**config.mk**
```make
export PLATFORM = asap7
export DESIGN_NAME = pipeline_hazard_controller_flat
export DESIGN_NICKNAME = d
export VERILOG_FILES = /design/src/rtl/pipeline_pkg.sv /design/src/rtl/pipeline_hazard_controller_if.sv /design/src/rtl/load_use_detector.sv /design/src/rtl/pipeline_hazard_controller.sv /design/src/flat_wrapper.sv
export SDC_FILE = /design/constraint.sdc
export NUM_CORES = 1
export LEC_CHECK = 0
export ABC_AREA = 1
export BUFFER_PORTS_ARGS = -buffer_cell BUFx3_ASAP7_75t_R
export CAP_MARGIN = 10
export CORE_ASPECT_RATIO = 0.7
export CORE_MARGIN = 2
export CORE_UTILIZATION = 31
export CORNER = WC
export CTS_BUF_LIST = BUFx8_ASAP7_75t_R
export DETAILED_ROUTE_END_ITERATION = 16
export GPL_TIMING_DRIVEN = 0
export PLACE_DENSITY_LB_ADDON = 0.05
export SLEW_MARGIN = 20
export SYNTH_ARGS = -nofsm -noshare
export SYNTH_HDL_FRONTEND = slang
export SYNTH_SLANG_ARGS = --single-unit
```
**constraint.sdc**
```tcl
# times in ps, capacitances in fF
create_clock -name clk -period 650 [get_ports clk]
set_clock_uncertainty 20 [all_clocks]
set_input_delay 32.5 -clock clk [delete_from_list [all_inputs] [get_ports clk]]
set_output_delay 32.5 -clock clk [all_outputs]
set_load 1 [all_outputs]
```
**src/rtl/pipeline_pkg.sv**
```systemverilog
// Shared types and constants for the hazard controller and its neighbours.
// Holds the FSM encoding, the ID/EX control-word field map and the pipeline control bundle.
package pipeline_pkg;

  localparam int REG_W       = 3;
  localparam int NUM_SRC     = 2;
  localparam int PC_W        = 32;
  localparam int FLUSH_CNT_W = 2;

  // Bit positions inside the ID/EX control word.
  localparam int ID_EX_STACK_PC_BIT    = 89;
  localparam int ID_EX_STACK_FLAGS_BIT = 90;
  localparam int ID_EX_MR_BIT          = 44;
  localparam int ID_EX_WB_ADDR_HI      = 43;
  localparam int ID_EX_WB_ADDR_LO      = 41;

  localparam logic [31:0] NOP_INSTR = 32'h0000_0000;

  typedef enum logic [2:0] {
    S_RUN            = 3'd0,
    S_FLUSH          = 3'd1,
    S_INT_DRAIN      = 3'd2,
    S_INT_PUSH_PC    = 3'd3,
    S_INT_PUSH_FLAGS = 3'd4,
    S_INT_VECTOR     = 3'd5
  } state_t;

  typedef struct packed {
    logic pc_write;
    logic pc_load_vector;
    logic if_id_write;
    logic if_id_flush;
    logic id_ex_flush;
    logic inject_stack_pc;
    logic inject_stack_flags;
  } ctrl_t;

  localparam ctrl_t CTRL_NONE = '0;

  // While reset is held both pipeline registers are forced to bubbles and nothing advances.
  function automatic ctrl_t ctrl_reset();
    ctrl_t c;
    c             = CTRL_NONE;
    c.if_id_flush = 1'b1;
    c.id_ex_flush = 1'b1;
    return c;
  endfunction

endpackage

```
**src/rtl/pipeline_hazard_controller_if.sv**
```systemverilog
// Bundle between the hazard controller and the pipeline it steers.
// slave is the controller side; master is the datapath (or a testbench) side.
interface pipeline_hazard_controller_if;
  import pipeline_pkg::*;

  logic [REG_W-1:0] IF_ID_Src1;
  logic [REG_W-1:0] IF_ID_Src2;
  logic             IF_ID_Use1;
  logic             IF_ID_Use2;
  logic             ID_EX_MR;
  logic [REG_W-1:0] ID_EX_WB_Address;
  logic             Taken_Jump;
  logic [PC_W-1:0]  IF_PC;
  logic             Interrupt;

  logic             PC_Write;
  logic             PC_Load_Vector;
  logic             IF_ID_Write;
  logic             IF_ID_Flush;
  logic             ID_EX_Flush;
  logic             Inject_Stack_PC;
  logic             Inject_Stack_Flags;
  logic [PC_W-1:0]  Saved_PC;
  logic             Busy;

  modport slave (
    input  IF_ID_Src1, IF_ID_Src2, IF_ID_Use1, IF_ID_Use2,
           ID_EX_MR, ID_EX_WB_Address, Taken_Jump, IF_PC, Interrupt,
    output PC_Write, PC_Load_Vector, IF_ID_Write, IF_ID_Flush, ID_EX_Flush,
           Inject_Stack_PC, Inject_Stack_Flags, Saved_PC, Busy
  );

  modport master (
    output IF_ID_Src1, IF_ID_Src2, IF_ID_Use1, IF_ID_Use2,
           ID_EX_MR, ID_EX_WB_Address, Taken_Jump, IF_PC, Interrupt,
    input  PC_Write, PC_Load_Vector, IF_ID_Write, IF_ID_Flush, ID_EX_Flush,
           Inject_Stack_PC, Inject_Stack_Flags, Saved_PC, Busy
  );

endinterface

```
**src/rtl/load_use_detector.sv**
```systemverilog
// Combinational load-use compare: a load in EX whose destination is read by the instruction in ID.
// Kept standalone so the forwarding unit can reuse the same per-source compare.
module load_use_detector
  import pipeline_pkg::*;
(
  input  logic [NUM_SRC-1:0][REG_W-1:0] src,
  input  logic [NUM_SRC-1:0]            src_used,
  input  logic                          mem_read,
  input  logic [REG_W-1:0]              wb_address,
  output logic                          load_use
);

  logic [NUM_SRC-1:0] hit;

  for (genvar gi = 0; gi < NUM_SRC; gi++) begin : g_src
    assign hit[gi] = src_used[gi] && (src[gi] == wb_address);
  end

  assign load_use = mem_read && (|hit);

endmodule

```
**src/rtl/pipeline_hazard_controller.sv**
```systemverilog
// Stall/flush sequencer for the ID/EX -> EX -> EX/MEM path: load-use bubble, jump flush
// and the four-step interrupt entry (drain, push PC, push flags, load vector).
module pipeline_hazard_controller
  import pipeline_pkg::*;
#(
  parameter int          FLUSH_CYCLES = 1,
  parameter logic [31:0] INT_VECTOR   = 32'd0
) (
  input  logic                         clk,
  input  logic                         reset,
  pipeline_hazard_controller_if.slave  hz
);

  if (FLUSH_CYCLES < 1 || FLUSH_CYCLES > 3) begin : g_bad_flush_cycles
    $error("FLUSH_CYCLES must be in 1..3");
  end
  // The vector itself is consumed by the PC mux; it must at least be a defined address.
  if ((^INT_VECTOR) === 1'bx) begin : g_bad_vector
    $error("INT_VECTOR must be fully defined");
  end

  state_t                 state_reg, state_next;
  logic                   pending_reg, pending_next;
  logic [PC_W-1:0]        saved_pc_reg, saved_pc_next;
  logic [FLUSH_CNT_W-1:0] flush_cnt_reg, flush_cnt_next;
  ctrl_t                  ctrl;
  logic                   load_use;

  load_use_detector u_load_use (
    .src        ({hz.IF_ID_Src2, hz.IF_ID_Src1}),
    .src_used   ({hz.IF_ID_Use2, hz.IF_ID_Use1}),
    .mem_read   (hz.ID_EX_MR),
    .wb_address (hz.ID_EX_WB_Address),
    .load_use   (load_use)
  );

  always_ff @(posedge clk) begin
    if (reset) begin
      state_reg     <= S_RUN;
      pending_reg   <= 1'b0;
      saved_pc_reg  <= '0;
      flush_cnt_reg <= '0;
    end else begin
      state_reg     <= state_next;
      pending_reg   <= pending_next;
      saved_pc_reg  <= saved_pc_next;
      flush_cnt_reg <= flush_cnt_next;
    end
  end

  always_comb begin
    state_next     = state_reg;
    pending_next   = pending_reg | hz.Interrupt;
    saved_pc_next  = saved_pc_reg;
    flush_cnt_next = flush_cnt_reg;
    ctrl           = CTRL_NONE;

    case (state_reg)
      S_RUN: begin
        if (hz.Taken_Jump) begin
          // PC keeps advancing so it picks up the jump target from the PC mux.
          ctrl.pc_write    = 1'b1;
          ctrl.if_id_flush = 1'b1;
          ctrl.id_ex_flush = 1'b1;
          if (FLUSH_CYCLES > 1) begin
            state_next     = S_FLUSH;
            flush_cnt_next = FLUSH_CNT_W'(FLUSH_CYCLES - 1);
          end
        end else if (load_use) begin
          ctrl.id_ex_flush = 1'b1;
        end else if (pending_reg || hz.Interrupt) begin
          // The instruction now in IF is the return point; the drain squashes it.
          ctrl.pc_write    = 1'b1;
          ctrl.if_id_write = 1'b1;
          saved_pc_next    = hz.IF_PC;
          pending_next     = 1'b0;
          state_next       = S_INT_DRAIN;
        end else begin
          ctrl.pc_write    = 1'b1;
          ctrl.if_id_write = 1'b1;
        end
      end

      S_FLUSH: begin
        ctrl.pc_write    = 1'b1;
        ctrl.if_id_flush = 1'b1;
        ctrl.id_ex_flush = 1'b1;
        if (flush_cnt_reg <= FLUSH_CNT_W'(1)) begin
          flush_cnt_next = '0;
          state_next     = S_RUN;
        end else begin
          flush_cnt_next = flush_cnt_reg - FLUSH_CNT_W'(1);
        end
      end

      S_INT_DRAIN: begin
        ctrl.if_id_flush = 1'b1;
        ctrl.id_ex_flush = 1'b1;
        // An older jump resolving now redirects IF; the return point follows it.
        if (hz.Taken_Jump) begin
          saved_pc_next = hz.IF_PC;
        end
        state_next = S_INT_PUSH_PC;
      end

      S_INT_PUSH_PC: begin
        ctrl.if_id_flush     = 1'b1;
        ctrl.inject_stack_pc = 1'b1;
        state_next           = S_INT_PUSH_FLAGS;
      end

      S_INT_PUSH_FLAGS: begin
        ctrl.if_id_flush        = 1'b1;
        ctrl.inject_stack_flags = 1'b1;
        state_next              = S_INT_VECTOR;
      end

      S_INT_VECTOR: begin
        ctrl.pc_write       = 1'b1;
        ctrl.pc_load_vector = 1'b1;
        ctrl.if_id_flush    = 1'b1;
        state_next          = S_RUN;
      end

      default: begin
        state_next = S_RUN;
      end
    endcase

    if (reset) begin
      ctrl = ctrl_reset();
    end
  end

  assign hz.PC_Write           = ctrl.pc_write;
  assign hz.PC_Load_Vector     = ctrl.pc_load_vector;
  assign hz.IF_ID_Write        = ctrl.if_id_write;
  assign hz.IF_ID_Flush        = ctrl.if_id_flush;
  assign hz.ID_EX_Flush        = ctrl.id_ex_flush;
  assign hz.Inject_Stack_PC    = ctrl.inject_stack_pc;
  assign hz.Inject_Stack_Flags = ctrl.inject_stack_flags;
  assign hz.Saved_PC           = saved_pc_reg;
  assign hz.Busy               = (state_reg != S_RUN) && !reset;

endmodule

```
**src/flat_wrapper.sv**
```systemverilog
// flat-port wrapper written by rule: the top's interface ports become plain ports
module pipeline_hazard_controller_flat import pipeline_pkg::*;
#(
  parameter int          FLUSH_CYCLES = 1,
  parameter logic [31:0] INT_VECTOR   = 32'd0
)
  (clk, reset, hz_IF_ID_Src1, hz_IF_ID_Src2, hz_IF_ID_Use1, hz_IF_ID_Use2, hz_ID_EX_MR, hz_ID_EX_WB_Address, hz_Taken_Jump, hz_IF_PC, hz_Interrupt, hz_PC_Write, hz_PC_Load_Vector, hz_IF_ID_Write, hz_IF_ID_Flush, hz_ID_EX_Flush, hz_Inject_Stack_PC, hz_Inject_Stack_Flags, hz_Saved_PC, hz_Busy);
  pipeline_hazard_controller_if hz_i ();
  input  logic clk;
  input  logic reset;
  input wire logic [$bits(hz_i.IF_ID_Src1)-1:0] hz_IF_ID_Src1;
  input wire logic [$bits(hz_i.IF_ID_Src2)-1:0] hz_IF_ID_Src2;
  input wire logic [$bits(hz_i.IF_ID_Use1)-1:0] hz_IF_ID_Use1;
  input wire logic [$bits(hz_i.IF_ID_Use2)-1:0] hz_IF_ID_Use2;
  input wire logic [$bits(hz_i.ID_EX_MR)-1:0] hz_ID_EX_MR;
  input wire logic [$bits(hz_i.ID_EX_WB_Address)-1:0] hz_ID_EX_WB_Address;
  input wire logic [$bits(hz_i.Taken_Jump)-1:0] hz_Taken_Jump;
  input wire logic [$bits(hz_i.IF_PC)-1:0] hz_IF_PC;
  input wire logic [$bits(hz_i.Interrupt)-1:0] hz_Interrupt;
  output wire logic [$bits(hz_i.PC_Write)-1:0] hz_PC_Write;
  output wire logic [$bits(hz_i.PC_Load_Vector)-1:0] hz_PC_Load_Vector;
  output wire logic [$bits(hz_i.IF_ID_Write)-1:0] hz_IF_ID_Write;
  output wire logic [$bits(hz_i.IF_ID_Flush)-1:0] hz_IF_ID_Flush;
  output wire logic [$bits(hz_i.ID_EX_Flush)-1:0] hz_ID_EX_Flush;
  output wire logic [$bits(hz_i.Inject_Stack_PC)-1:0] hz_Inject_Stack_PC;
  output wire logic [$bits(hz_i.Inject_Stack_Flags)-1:0] hz_Inject_Stack_Flags;
  output wire logic [$bits(hz_i.Saved_PC)-1:0] hz_Saved_PC;
  output wire logic [$bits(hz_i.Busy)-1:0] hz_Busy;
  assign hz_i.IF_ID_Src1 = hz_IF_ID_Src1;
  assign hz_i.IF_ID_Src2 = hz_IF_ID_Src2;
  assign hz_i.IF_ID_Use1 = hz_IF_ID_Use1;
  assign hz_i.IF_ID_Use2 = hz_IF_ID_Use2;
  assign hz_i.ID_EX_MR = hz_ID_EX_MR;
  assign hz_i.ID_EX_WB_Address = hz_ID_EX_WB_Address;
  assign hz_i.Taken_Jump = hz_Taken_Jump;
  assign hz_i.IF_PC = hz_IF_PC;
  assign hz_i.Interrupt = hz_Interrupt;
  assign hz_PC_Write = hz_i.PC_Write;
  assign hz_PC_Load_Vector = hz_i.PC_Load_Vector;
  assign hz_IF_ID_Write = hz_i.IF_ID_Write;
  assign hz_IF_ID_Flush = hz_i.IF_ID_Flush;
  assign hz_ID_EX_Flush = hz_i.ID_EX_Flush;
  assign hz_Inject_Stack_PC = hz_i.Inject_Stack_PC;
  assign hz_Inject_Stack_Flags = hz_i.Inject_Stack_Flags;
  assign hz_Saved_PC = hz_i.Saved_PC;
  assign hz_Busy = hz_i.Busy;
  pipeline_hazard_controller #(.FLUSH_CYCLES(FLUSH_CYCLES), .INT_VECTOR(INT_VECTOR)) u_core (.clk(clk), .reset(reset), .hz(hz_i));
endmodule
```
**asap7_excerpts/config.mk**
```make
# From asap7/config.mk (excerpt)
# A value set with ?= is a default, which the design's own settings replace.
export DONT_USE_CELLS          = *x1p*_ASAP7* *xp*_ASAP7*
export DONT_USE_CELLS          += SDF* ICG*
export MIN_ROUTING_LAYER       ?= M2
export MIN_CLK_ROUTING_LAYER   ?= M4
export MAX_ROUTING_LAYER       ?= M7
```
**asap7_excerpts/tech.lef**
```lef
# From asap7/lef/asap7_tech_1x_201209.lef (excerpt)
LAYER M2
  TYPE ROUTING ;
  DIRECTION HORIZONTAL ;
  WIDTH 0.018 ;
  PITCH 0.045 0.036 ;
END M2
LAYER M3
  TYPE ROUTING ;
  DIRECTION VERTICAL ;
  PITCH 0.036 ;
  WIDTH 0.018 ;
END M3
LAYER M4
  TYPE ROUTING ;
  DIRECTION HORIZONTAL ;
  PITCH 0.048 ;
  WIDTH 0.024 ;
END M4
LAYER M5
  TYPE ROUTING ;
  DIRECTION VERTICAL ;
  PITCH 0.048 ;
  WIDTH 0.024 ;
END M5
LAYER M6
  TYPE ROUTING ;
  DIRECTION HORIZONTAL ;
  PITCH 0.064 ;
  WIDTH 0.032 ;
END M6
LAYER M7
  TYPE ROUTING ;
  DIRECTION VERTICAL ;
  PITCH 0.064 ;
  WIDTH 0.032 ;
  TYPE ROUTING ;
  DIRECTION VERTICAL ;
END M7
# From asap7/lef/asap7sc7p5t_28_R_1x_220121a.lef (excerpt)
SITE asap7sc7p5t
  CLASS CORE ;
  SIZE 0.054 BY 0.270 ;
END asap7sc7p5t
```
**asap7_excerpts/setRC.tcl**
```tcl
# From asap7/setRC.tcl (excerpt)
# kohm/um and fF/um, for estimates until the routed wires are extracted.
set_layer_rc -layer M2 -resistance 4.62311E-02 -capacitance 1.84542E-01
set_layer_rc -layer M3 -resistance 3.63251E-02 -capacitance 1.53955E-01
set_layer_rc -layer M4 -resistance 2.03083E-02 -capacitance 1.89434E-01
set_layer_rc -layer M5 -resistance 1.93005E-02 -capacitance 1.71593E-01
set_layer_rc -layer M6 -resistance 1.18619E-02 -capacitance 1.76146E-01
set_layer_rc -layer M7 -resistance 1.25311E-02 -capacitance 1.47030E-01
set_wire_rc -signal -resistance 3.23151E-02 -capacitance 1.73323E-01
set_wire_rc -clock -resistance 5.13971E-02 -capacitance 1.44549E-01
```
**asap7_excerpts/cells.lib**
```liberty
/* An excerpt, not the whole library; the values are those that the flow read. Cells: for some kinds
   of gate, the type with the most instances after synthesis (run 1). It also covers part of the
   worst setup path after synthesis (run 1). Some of that path's arcs have their delay table, with
   only the index points near the path's slews and loads. Further tables are examples, with their
   first few index points only. All files have the units and conditions of the first. Other cells,
   attributes and tables are omitted. */
/* asap7/lib/NLDM/asap7sc7p5t_AO_RVT_SS_nldm_211120.lib.gz */
library (asap7sc7p5t_AO_RVT_SS_nldm_211120) {
  delay_model : table_lookup;
  capacitive_load_unit (1,ff);
  leakage_power_unit : "1pW";
  time_unit : "1ps";
  voltage_unit : "1V";
  nom_temperature : 100;
  nom_voltage : 0.63;
  operating_conditions (PVT_0P63V_100C) {
    process : 1;
    temperature : 100;
    voltage : 0.63;
  }
  lu_table_template (delay_template_7x7_x1) {
    variable_1 : input_net_transition;
    variable_2 : total_output_net_capacitance;
  }
  power_lut_template (power_template_7x7_x1) {
    variable_1 : input_transition_time;
    variable_2 : total_output_net_capacitance;
  }
  cell (AOI21x1_ASAP7_75t_R) {
    area : 0.11664;
    leakage_power () {
      value : 1808.77;
    }
    pin (Y) {
      direction : output;
      function : "(!A1 * !B) + (!A2 * !B)";
      max_capacitance : 23.04;
      timing () {
        related_pin : "A2";
        timing_sense : negative_unate;
        timing_type : combinational;
        cell_rise (delay_template_7x7_x1) {
          index_1 ("20, 40");
          index_2 ("0.36, 0.72");
          values ( \
            "16.424, 18.8221", \
            "19.9613, 22.8421" \
          );
        }
      }
      internal_power () {
        related_pin : "B";
        when : "(!A1 * !A2)";
        rise_power (power_template_7x7_x1) {
          index_1 ("5, 10");
          index_2 ("0.36, 0.72");
          values ( \
            "0.200652, 0.203109", \
            "0.197194, 0.198497" \
          );
        }
      }
    }
    pin (A1) {
      direction : input;
      capacitance : 1.02945;
      rise_capacitance : 1.02081;
      fall_capacitance : 1.02945;
    }
    pin (A2) {
      direction : input;
      capacitance : 0.885352;
      rise_capacitance : 0.885352;
      fall_capacitance : 0.883103;
    }
    pin (B) {
      direction : input;
      capacitance : 1.06635;
      rise_capacitance : 1.06635;
      fall_capacitance : 1.06424;
    }
  }
}
/* asap7/lib/NLDM/asap7sc7p5t_INVBUF_RVT_SS_nldm_220122.lib.gz */
library (asap7sc7p5t_INVBUF_RVT_SS_nldm_211120) {
  lu_table_template (delay_template_7x7_x1) {
    variable_1 : input_net_transition;
    variable_2 : total_output_net_capacitance;
  }
  cell (BUFx2_ASAP7_75t_R) {
    area : 0.0729;
    pin (Y) {
      direction : output;
      function : "A";
      max_capacitance : 92.16;
      timing () {
        related_pin : "A";
        timing_sense : positive_unate;
        timing_type : combinational;
        cell_rise (delay_template_7x7_x1) {
          index_1 ("10, 20");
          index_2 ("2.88, 5.76, 11.52, 23.04");
          values ( \
            "31.6256, 41.1868, 59.9505, 96.839", \
            "35.1704, 44.8399, 63.53, 100.531" \
          );
        }
      }
    }
    pin (A) {
      direction : input;
      capacitance : 0.5065;
      rise_capacitance : 0.5065;
      fall_capacitance : 0.506375;
    }
  }
  cell (BUFx6f_ASAP7_75t_R) {
    area : 0.1458;
    pin (Y) {
      direction : output;
      function : "A";
      max_capacitance : 184.32;
      timing () {
        related_pin : "A";
        timing_sense : positive_unate;
        timing_type : combinational;
        cell_rise (delay_template_7x7_x1) {
          index_1 ("10, 20, 40, 80");
          index_2 ("2.88, 5.76");
          values ( \
            "22.4354, 26.2877", \
            "26.0903, 29.8465", \
            "32.6793, 36.4116", \
            "41.9632, 45.89" \
          );
        }
      }
    }
    pin (A) {
      direction : input;
      capacitance : 1.11924;
      rise_capacitance : 1.11924;
      fall_capacitance : 1.11802;
    }
  }
  cell (INVx1_ASAP7_75t_R) {
    area : 0.04374;
    leakage_power () {
      value : 707.158;
    }
    pin (Y) {
      direction : output;
      function : "!A";
      max_capacitance : 46.08;
      timing () {
        related_pin : "A";
        timing_sense : negative_unate;
        timing_type : combinational;
        cell_rise (delay_template_7x7_x1) {
          index_1 ("40, 80");
          index_2 ("0.72, 1.44, 2.88");
          values ( \
            "20.1677, 26.8262, 36.9058", \
            "26.7299, 36.0015, 49.924" \
          );
        }
      }
    }
    pin (A) {
      direction : input;
      capacitance : 0.578766;
      rise_capacitance : 0.578766;
      fall_capacitance : 0.578112;
    }
  }
}
/* asap7/lib/NLDM/asap7sc7p5t_SEQ_RVT_SS_nldm_220123.lib */
library (asap7sc7p5t_SEQ_RVT_SS_nldm_220123) {
  lu_table_template (delay_template_7x7) {
    variable_1 : input_net_transition;
    variable_2 : total_output_net_capacitance;
  }
  power_lut_template (passive_power_template_7x1) {
    variable_1 : input_transition_time;
  }
  cell (DFFHQNx1_ASAP7_75t_R) {
    area : 0.2916;
    leakage_power () {
      value : 3148.24;
    }
    pin (QN) {
      direction : output;
      function : "IQN";
      max_capacitance : 46.08;
      timing () {
        related_pin : "CLK";
        timing_sense : non_unate;
        timing_type : rising_edge;
        cell_fall (delay_template_7x7) {
          index_1 ("5, 10, 20");
          index_2 ("1.44, 2.88, 5.76");
          values ( \
            "77.2515, 90.3294, 109.369", \
            "79.0601, 92.1511, 111.196", \
            "82.6789, 95.7604, 114.813" \
          );
        }
      }
    }
    pin (CLK) {
      direction : input;
      capacitance : 0.446638;
      rise_capacitance : 0.446567;
      fall_capacitance : 0.446638;
      internal_power () {
        when : "(!D * !QN)";
        fall_power (passive_power_template_7x1) {
          index_1 ("5, 10, 20");
          values ( \
            "0.451302, 0.449199, 0.445102" \
          );
        }
      }
    }
    pin (D) {
      direction : input;
      capacitance : 0.524726;
      rise_capacitance : 0.524726;
      fall_capacitance : 0.518657;
    }
    ff (IQN,IQNN) {
      clocked_on : "CLK";
      next_state : "!D";
    }
  }
}
/* asap7/lib/NLDM/asap7sc7p5t_SIMPLE_RVT_SS_nldm_211120.lib.gz */
library (asap7sc7p5t_SIMPLE_RVT_SS_nldm_211120) {
  lu_table_template (delay_template_7x7_x1) {
    variable_1 : input_net_transition;
    variable_2 : total_output_net_capacitance;
  }
  cell (AND3x1_ASAP7_75t_R) {
    area : 0.08748;
    pin (Y) {
      direction : output;
      function : "(A * B * C)";
      max_capacitance : 46.08;
      timing () {
        related_pin : "A";
        timing_sense : positive_unate;
        timing_type : combinational;
        cell_rise (delay_template_7x7_x1) {
          index_1 ("20, 40");
          index_2 ("1.44, 2.88, 5.76");
          values ( \
            "42.2546, 52.4902, 71.4648", \
            "48.0964, 58.3239, 77.2968" \
          );
        }
      }
    }
    pin (A) {
      direction : input;
      capacitance : 0.548668;
      rise_capacitance : 0.547046;
      fall_capacitance : 0.548668;
    }
    pin (B) {
      direction : input;
      capacitance : 0.511133;
      rise_capacitance : 0.511133;
      fall_capacitance : 0.501984;
    }
    pin (C) {
      direction : input;
      capacitance : 0.510343;
      rise_capacitance : 0.510343;
      fall_capacitance : 0.499426;
    }
  }
  cell (NAND3x1_ASAP7_75t_R) {
    area : 0.16038;
    pin (Y) {
      direction : output;
      function : "(!A) + (!B) + (!C)";
      max_capacitance : 46.08;
      timing () {
        related_pin : "C";
        timing_sense : negative_unate;
        timing_type : combinational;
        cell_fall (delay_template_7x7_x1) {
          index_1 ("40, 80, 160");
          index_2 ("0.72, 1.44, 2.88");
          values ( \
            "19.9081, 23.5321, 30.2428", \
            "24.3822, 28.6824, 36.3986", \
            "29.1355, 34.9994, 44.8591" \
          );
        }
      }
    }
    pin (A) {
      direction : input;
      capacitance : 1.2053;
      rise_capacitance : 1.2042;
      fall_capacitance : 1.2053;
    }
    pin (B) {
      direction : input;
      capacitance : 1.17111;
      rise_capacitance : 1.17111;
      fall_capacitance : 1.12726;
    }
    pin (C) {
      direction : input;
      capacitance : 1.11928;
      rise_capacitance : 1.11928;
      fall_capacitance : 1.06684;
    }
  }
}
```
# == Use of the excerpt's cells after synthesis (run 1) ==
# synth_cells_by_type
lib_cell,count,total_area_um2
INVx1,45,1.968
DFFHQNx1,38,11.081
AOI21x1,38,4.432
NAND3x1,32,5.132
AND3x1,7,0.612
BUFx6f,6,0.875
BUFx2,6,0.437
other types (17),89,10.060
total,261,34.598

# == Slew, load and delay along the worst setup path after synthesis (run 1) ==
# Ideal clock, no wire load.
# synth_launch
kind,reg-to-reg
launch_clock_arrival_ps,0.0
# synth_arcs
lib_cell,arc,edges,input_transition_ps,load_cap_fF,cell_delay_ps,t_out_ps
DFFHQNx1,CLK to QN,rise to fall,0.0,3.64,93.5,93.5
INVx1,A to Y,fall to rise,62.0,1.06,27.6,121.1
AND3x1,A to Y,rise to rise,32.9,1.94,49.6,170.7
AO21x1,A1 to Y,rise to rise,37.6,1.12,35.0,205.6
BUFx6f,A to Y,rise to rise,23.2,5.03,30.0,235.6
BUFx2,A to Y,rise to rise,18.4,11.19,61.9,297.5
NAND3x1,C to Y,rise to fall,84.3,0.88,25.6,323.1
AOI21x1,A2 to Y,fall to rise,22.7,0.52,18.0,341.1
# synth_path_end
arrival_time_ps,341.1
t_required_ps,600.1
slack_ps,259.0

==> results of run 1 <==
report_power, final:
| part | total (mW) | leakage, nW | switching [mW] | internal (mW) |
|---|---|---|---|---|
| sequential | 0.0694 | 102 | 0.00235 | 0.0669 |
| clock | 0.0456 | 21.9 | 0.0201 | 0.0254 |
| combinational | 0.0940 | 457 | 0.0520 | 0.0416 |
routing by layer:
metal / vias to the layer above / global-route usage [%] / share of wire [%]
M5: 0 / 2.31 / 6.7
M2: 1336 / 10.7 / 44
M1: 1091 / - / -
M7: - / 0 / 0
M6: 0 / 0 / 0
M4: 48 / 2.87 / 9.2
M3: 114 / 8.07 / 40
cell type report:
| type | instances | area (um^2) | area share (%) |
|---|---|---|---|
| Multi-Input combinational cell | 158 | 19.2 | 40.3 |
| Sequential cell | 38 | 11.1 | 23.2 |
| Timing Repair Buffer | 120 | 10.0 | 21.0 |
| Buffer | 19 | 2.27 | 4.77 |
| Inverter | 46 | 2.03 | 4.25 |
| Tap cell | 64 | 1.87 | 3.91 |
| Clock buffer | 6 | 1.05 | 2.20 |
| Clock inverter | 2 | 0.146 | 0.306 |
worst register-to-register path, stage by stage, from the launching register on:
cell and delay [ps]:
DFFHQNx1 108, INVx1 31, AND3x1 54, AO21x1 37, BUFx6f 31, BUFx2 69
NAND3x1 31, AOI21x1 19
cell families (layout without fill, tap and decap cells):
| family | after synthesis | count (layout) | share of synthesized area (%) |
|---|---|---|---|
| XOR/XNOR | 11 | 11 | 5.31 |
| buffers and inverters | 65 | 193 | 12.4 |
| flip-flops | 38 | 38 | 32.0 |
| AND/OR/NAND/NOR | 69 | 69 | 24.4 |
| AO/OA/AOI/OAI | 78 | 78 | 25.8 |
stage by stage:
stage | instance area, um^2 | cells | utilization, % | total power, mW | setup WS (ps)
after floorplan | 34.6 | 261 | - | 0.138 | 259
after global placement | 44.1 | 412 | 40.7 | 0.164 | 231
after detailed placement | 44.1 | 412 | 40.7 | 0.164 | 233
after CTS | 47.7 | 453 | 44.0 | 0.212 | 196
after global routing | 47.7 | 453 | 44.0 | 0.218 | 180
final | 47.7 | 453 | 44.0 | 0.209 | 198
synth_stat cells:
master / number
INVx1: 45
AOI21x1: 38
DFFHQNx1: 38
OAI21x1: 33
NAND3x1: 32
NOR2x1: 11
NAND2x1: 8
AND3x1: 7
BUFx2: 6
BUFx6f: 6
XNOR2x2: 6
AND2x2: 5
AO21x1: 5
BUFx3: 5
XOR2x1: 5
BUFx12f: 2
OR4x1: 2
AND3x2: 1
AND4x2: 1
INVx2: 1
OA211x2: 1
OA21x2: 1
OR2x2: 1
OR3x1: 1
timing repair:
item,4_1_cts,5_1_grt
hold buffers,33,0
endpoints found under the hold margin,33,0
setup buffers,0,0
worst paths after layout:
check,from,endpoint,slack (ps),cells after the start
worst min-delay path,reset,u_core.state_reg[2],2,3
worst min register to register,u_core.flush_cnt_reg[0],u_core.flush_cnt_reg[0],61,1
worst max-delay path,u_core.state_reg[0],hz_IF_ID_Flush,198,5
worst max register to register,u_core.state_reg[1],u_core.hz.Saved_PC[5],226,7
==> flow_summary.ini, run 1 <==
[worst_hold_path]
hold_path.class = primary input to flip-flop

[synth]
syn_nets = 309
ys_types = 24
synth_top_area_share_pct = 32.0
syn_area_per_cell_um2 = 0.133
synth_top_area_cell = DFFHQNx1
yosys-top-cells-area = DFFHQNx1 32%, NAND3x1 15%, AOI21x1 13%, OAI21x1 11%, INVx1 5.7%
ys_warn_count = 1
seq_area_frac_synth_pct = 32.0
synthCells = 261
ys_ff_latch = 38
syn-cell-area_um2 = 34.6

[sta]
fin_crit_sh_pct = 69.5
slew_violations = 0
finalSetupTns_ps = 0
fin_crit_ps = 452
tightest_slew_ps = 105
finalHoldViolations = 0
max_freq_mhz = 2210
relSlewSlack_pct = 67.2
rsz0062_at_grt = false
fin_hold_ws_ps = 2.39
final-setup-viol-count = 0

[cts]
cts_buffer_depth = 2
cts.repair.resized = 0
htreeDepth = 2
cts_tree = done
clk_latency_ps = 69
cts_buffers = 5
cts_sinks = 38
clk_pin_slew_worst_paths_ps = 25
root_buffer = BUFx8

[global_route]
grt_max_degree = 13
grt_pass1_wl_um = 1310
overflow = 0
grt_pass1_vias = 2513
grt_util_all_layers_pct = 4.84

[detailed_routing]
wl_m3_um = 333
drt_wl_total_um = 837
dr_wl_m4_um = 77
vias = 2589
ant_nets = 0
dr.pass1.iters = 2
via_per_inst = 5.72
drt-initial-drc-count = 34
drt-m2-wl_um = 369
wl_per_cell_um = 1.85
drc = 0

[floorplan]
floorplan.core_area_um2 = 108
ios = 88
initial_utilization_pct = 32.0
dieHeight_um = 12.8
placementRows = 32
dieArea_um2 = 213
chipWidth_um = 16.6

[setup_path]
worst_path_most_repeated_cell = OR4x1
crit_buf_inv = 2
required_ps = 598
path_delay_family = simple AND/OR/NAND/NOR gates
cp.arrival_ps = 399
start_kind = flip-flop
crit_fanout = 5
crit_type = flip-flop to primary output
crit_chain = INVx1 > AND3x1 > OR4x1 > OR4x1 > BUFx3
cp_slowest_cell = DFFHQNx1
slowest_delay_ps = 98
worst_setup_path_end_kind = primary output

[final_layout]
area_growth_pct = 37.8
largest_reg_flops = 32
mostFrequentLayoutCell = BUFx3
antenna_cells = 0
nFillCells = 578
final_cell_mix = 92 x BUFx3, 45 x INVx1, 39 x BUFx2
layout.nets = 436
drive_above_1_share_pct = 42.2

[run_status]
status = completed

[power_and_ir_drop]
pwr_density_cell_mw_per_mm2 = 4380
power.leakage_nw = 581
vdd_drop_max_mv = 1.22

[place]
gp_congestion = 0.532
numPortBuffers = 87
dp_hpwl_um = 645

[job]
maxCapViolCount = 0
Note: power is estimated with default switching activity, not from simulation.
==> run 2, diff against run 1 <==
Clock period 650 ps to 428 ps, I/O delays scaled along.
==> run 2 against run 1 <==
  * Core utilization increased by 2.6 points
  * Sequential cell count stayed put
  * Clock power grew 53%
  * Largest cell class unchanged
  * Critical path type unchanged
  * Critical path depth is the same
  * Wire length up 1.8%
  * Power grew 55%
  * Worst setup slack got worse by 200 ps
  * Final cell count rose by 8.4%
  * Sequential power up 51%
  * Register-to-register slack worse by 210 ps
  * Die area is the same
  * The flow now finishes with violations (negative setup slack)
  * Design area grew 5.9%
==> flow_summary.ini, run 2 (synthesized netlist as in run 1, its figures left out) <==
[power_and_ir_drop]
power.leakage_nw = 621
power_mw = 0.324
pwr_density_cell_mw_per_mm2 = 6410
vdd_drop_max_mv = 1.78

[global_route]
grt_util_all_layers_pct = 4.99
overflow = 0
grt_max_degree = 13
grt_pass1_vias = 2711
grt_pass1_wl_um = 1380

[final_layout]
final_cell_mix = 94 x BUFx3, 75 x BUFx2, 44 x INVx1
nFillCells = 606
largest_reg_flops = 32
area_growth_pct = 46.0
antenna_cells = 0
drive_above_1_share_pct = 47.8
postLayoutCoreUtil_pct = 46.7
mostFrequentLayoutCell = BUFx3
final_area_um2 = 50.5
layout.nets = 474

[detailed_routing]
wl_per_cell_um = 1.74
drt-initial-drc-count = 37
vias = 2720
dr.pass1.iters = 2
drc = 0
ant_nets = 0
via_per_inst = 5.54
drt_wl_total_um = 852

[setup_path]
start_kind = flip-flop
crit_type = flip-flop to primary output
crit_fanout = 6
cp.arrival_ps = 392
crit_buf_inv = 1
path_delay_family = simple AND/OR/NAND/NOR gates
worst_path_most_repeated_cell = OR4x1
r2r_slack_ps = 18
worst_setup_path_end_kind = primary output
required_ps = 387
crit_chain = AND2x2 > AND3x1 > OR4x1 > OR4x1 > BUFx3
cp_slowest_cell = DFFHQNx1
slowest_delay_ps = 103

[floorplan]
dieHeight_um = 12.8
initial_utilization_pct = 32.0
floorplan.core_area_um2 = 108
ios = 88
dieArea_um2 = 213
chipWidth_um = 16.6
placementRows = 32

[place]
numPortBuffers = 87
gp_congestion = 0.532
dp_hpwl_um = 645
placed_area_um2 = 44.1

[worst_hold_path]
hold_path.class = primary input to flip-flop

[sta]
fin_crit_sh_pct = 101
rsz0062_at_grt = true
finalHoldViolations = 0
max_freq_mhz = 2310
fin_hold_ws_ps = 12.5
fin_crit_ps = 433
slew_violations = 0
relSlewSlack_pct = 67.6
setup_slack_ps = -4.92
final-setup-viol-count = 1
tightest_slew_ps = 104

[cts]
cts_sinks = 38
cts_buffers = 5
htreeDepth = 2
clk_latency_ps = 69
root_buffer = BUFx8
cts_buffer_depth = 2
cts_tree = done
clk_pin_slew_worst_paths_ps = 26

[job]
maxCapViolCount = 0

[run_status]
violations = negative setup slack
status = complete, but fails checks
[run 2: worst paths after layout]
check / cells past startpoint / startpoint / to
setup / recovery: 5 / u_core.state_reg[2] / hz_IF_ID_Flush
hold / removal: 4 / reset / u_core.state_reg[2]
setup reg to reg: 8 / u_core.state_reg[2] / u_core.hz.Saved_PC[12]
hold reg to reg: 1 / u_core.flush_cnt_reg[0] / u_core.flush_cnt_reg[0]
[run 2: per-layer routing]
metal | GRT usage (%) | vias to the layer above | wire (um)
M1 | - | 1167 | -
M2 | 10.9 | 1391 | 375
M3 | 8.58 | 114 | 344
M4 | 2.87 | 48 | 77
M5 | 2.31 | 0 | 56
M6 | 0 | 0 | 0
M7 | 0 | - | 0
[run 2: report_power, final]
| part | internal [mW] | total [mW] | switching [mW] |
|---|---|---|---|
| Clock | 0.0386 | 0.0697 | 0.0311 |
| Combinational | 0.0678 | 0.149 | 0.0804 |
| Sequential | 0.102 | 0.105 | 0.00344 |
[run 2: cell type report]
cell class	instances	area, um^2	area share [%]
Multi-Input combinational cell	158	19.2	38.1
Buffer	19	2.29	4.53
Tap cell	64	1.87	3.70
Inverter	46	2.04	4.04
Clock buffer	6	1.05	2.08
Clock inverter	2	0.146	0.289
Timing Repair Buffer	158	12.8	25.3
Sequential cell	38	11.1	21.9
[run 2: through the flow]
stage / instances / worst slack, ps / setup TNS, ps
6_report: 491 / -4.92 / -4.92
3_3_place_gp: 412 / 8.58 / 0
2_1_floorplan: 261 / 37.0 / 0
5_1_grt: 491 / -16.5 / -30.1
3_5_place_dp: 412 / 11.4 / 0
4_1_cts: 489 / -4.23 / -4.23
[run 2: worst min-delay path: stages]
cell and delay [ps]:
BUFx2 19, BUFx3 22, INVx1 26, OA21x2 35
[run 2: what timing repair did]
item / in CTS / in global routing
setup endpoints to repair: 2 / 8
hold buffers: 67 / 0
gates resized for setup: 2 / 1
hold endpoints to repair: 35 / 0
setup buffers: 2 / 2
==> run 3, diff against run 2 <==
Settings changed: CELL_PAD_IN_SITES_DETAIL_PLACEMENT set to 0, CELL_PAD_IN_SITES_GLOBAL_PLACEMENT set to 1, CORE_UTILIZATION 31 to 35.
==> run 3 against run 2 <==
  * The run still ends with negative setup slack unresolved
  * Critical path depth unchanged
  * Count of clock-buffer cells in the layout unchanged
  * Combinational power about the same
  * Power decreased by 1.3%
  * Critical path type unchanged
  * Largest power group unchanged
==> flow_summary.ini, run 3 (synthesized netlist as in run 1, its figures left out) <==
[floorplan]
placementRows = 30
floorplan.core_area_um2 = 95.8
dieArea_um2 = 196
dieHeight_um = 12.3
initial_utilization_pct = 36.1
ios = 88
chipWidth_um = 15.9

[power_and_ir_drop]
clock_power_share_pct = 20.9
pwr_density_cell_mw_per_mm2 = 6350
seqPwrFrac_pct = 33.0
p_comb_share_pct = 46.1
power_mw = 0.319
vdd_drop_max_mv = 1.93
power.leakage_nw = 619
switching_share_pct = 35.0
power.switching_mw = 0.112
internal-power_mw = 0.207

[detailed_routing]
drt_wl_total_um = 830
via_per_inst = 5.70
ant_nets = 0
dr.pass1.iters = 2
vias = 2772
drc = 0
drt-initial-drc-count = 24
wl_per_cell_um = 1.71

[cts]
clk_pin_slew_worst_paths_ps = 24
cts_buffer_depth = 2
cts_buffers = 5
htreeDepth = 2
root_buffer = BUFx8
cts_sinks = 38
clk_latency_ps = 68
cts_tree = done

[run_status]
status = complete, but fails checks
violations = negative setup slack

[setup_path]
crit_fanout = 5
crit_type = flip-flop to primary output
required_ps = 387
cp.arrival_ps = 390
start_kind = flip-flop
worst_setup_path_end_kind = primary output

[sta]
setup_slack_ps = -3.46
tightest_slew_ps = 103
slew_violations = 0
max_freq_mhz = 2320
fin_crit_ps = 431
fin_crit_sh_pct = 101
rsz0062_at_grt = true
finalHoldViolations = 0
final-setup-viol-count = 1
relSlewSlack_pct = 67.8

[place]
dp_hpwl_um = 628
numPortBuffers = 87
dp.cells = 408
gp_congestion = 0.528

[worst_hold_path]
hold_path.class = primary input to flip-flop

[final_layout]
largest_reg_flops = 32
instances_no_fill = 486
area_growth_pct = 45.3
antenna_cells = 0
postLayoutCoreUtil_pct = 52.5
mostFrequentLayoutCell = BUFx3
drive_above_1_share_pct = 47.7
layout.nets = 474
final_cell_mix = 92 x BUFx3, 77 x BUFx2, 44 x INVx1

[global_route]
grt_max_degree = 12
overflow = 0
grt_util_all_layers_pct = 5.32
grt_pass1_vias = 2716
grt_pass1_wl_um = 1340

[job]
maxCapViolCount = 0
## run 3: cell count changes in the layout (fill, tap and decap cells not counted), sizes merged
cell	change
INV	-1
## run 3: area by class of cell
class / count / area, um^2
inverters: 46 / 2.04
plain buffers: 19 / 2.27
multi-input cells: 158 / 19.2
well taps: 60 / 1.75
clock inverters: 1 / 0.0729
repair buffers: 158 / 12.8
fillers: 547 / 45.5
flip-flops and latches: 38 / 11.1
clock buffers: 6 / 1.05
## run 3: path summary, 6_finish.rpt
kind | startpoint | end | slack [ps] | cells past startpoint
worst max-delay path | u_core.state_reg[0] | hz_IF_ID_Flush | -3 | 5
worst min-delay path | reset | u_core.state_reg[2] | 17 | 4
worst max register to register | u_core.state_reg[1] | u_core.hz.Saved_PC[3] | 18 | 7
worst min register to register | u_core.flush_cnt_reg[0] | u_core.flush_cnt_reg[0] | 58 | 1
## run 3: critical path: stages, from the launching register on
cell      delay, ps
DFFHQNx1        102
AND2x2           47
AND3x1           27
OR4x1            59
OR4x1            56
BUFx3            30
## run 3: metrics by stage
stage / setup slack, ps / hold slack [ps] / setup TNS (ps) / area [um^2]
after floorplan: 37.0 / 18.0 / 0 / 34.6
after global placement: 11.4 / 43.8 / 0 / 44.0
after detailed placement: 12.0 / 44.3 / 0 / 44.0
after CTS: -3.68 / 17.6 / -3.68 / 50.3
after global routing: -14.9 / 22.1 / -27.3 / 50.3
final: -3.46 / 16.5 / -3.46 / 50.3
## run 3: what timing repair did
item | CTS | global route
hold buffers | 68 | 0
pin swaps | 0 | 0
resized for setup | 2 | 0
endpoints found under the setup margin | 2 | 2
setup buffers | 3 | 0
cloned | 0 | 0
hold endpoints to repair | 35 | 0
## run 3: routing by layer
metal  global-route usage [%]  up-vias  wire length (um)
M1                          -     1165                 -
M2                       11.3     1426               337
M3                       9.63      133               349
M4                       3.17       48                94
M5                       2.05        0                49
M6                          0        0                 0
M7                          0        -                 0
## run 3: power groups by stage
| stage | logic [mW] | registers, mW | clock network, mW |
|---|---|---|---|
| 2_1_floorplan | 0.102 | 0.108 | 0 |
| 3_3_place_gp | 0.140 | 0.108 | 0 |
| 3_5_place_dp | 0.140 | 0.108 | 0 |
| 4_1_cts | 0.150 | 0.105 | 0.0679 |
| 5_1_grt | 0.156 | 0.106 | 0.0714 |
| 6_report | 0.147 | 0.105 | 0.0667 |
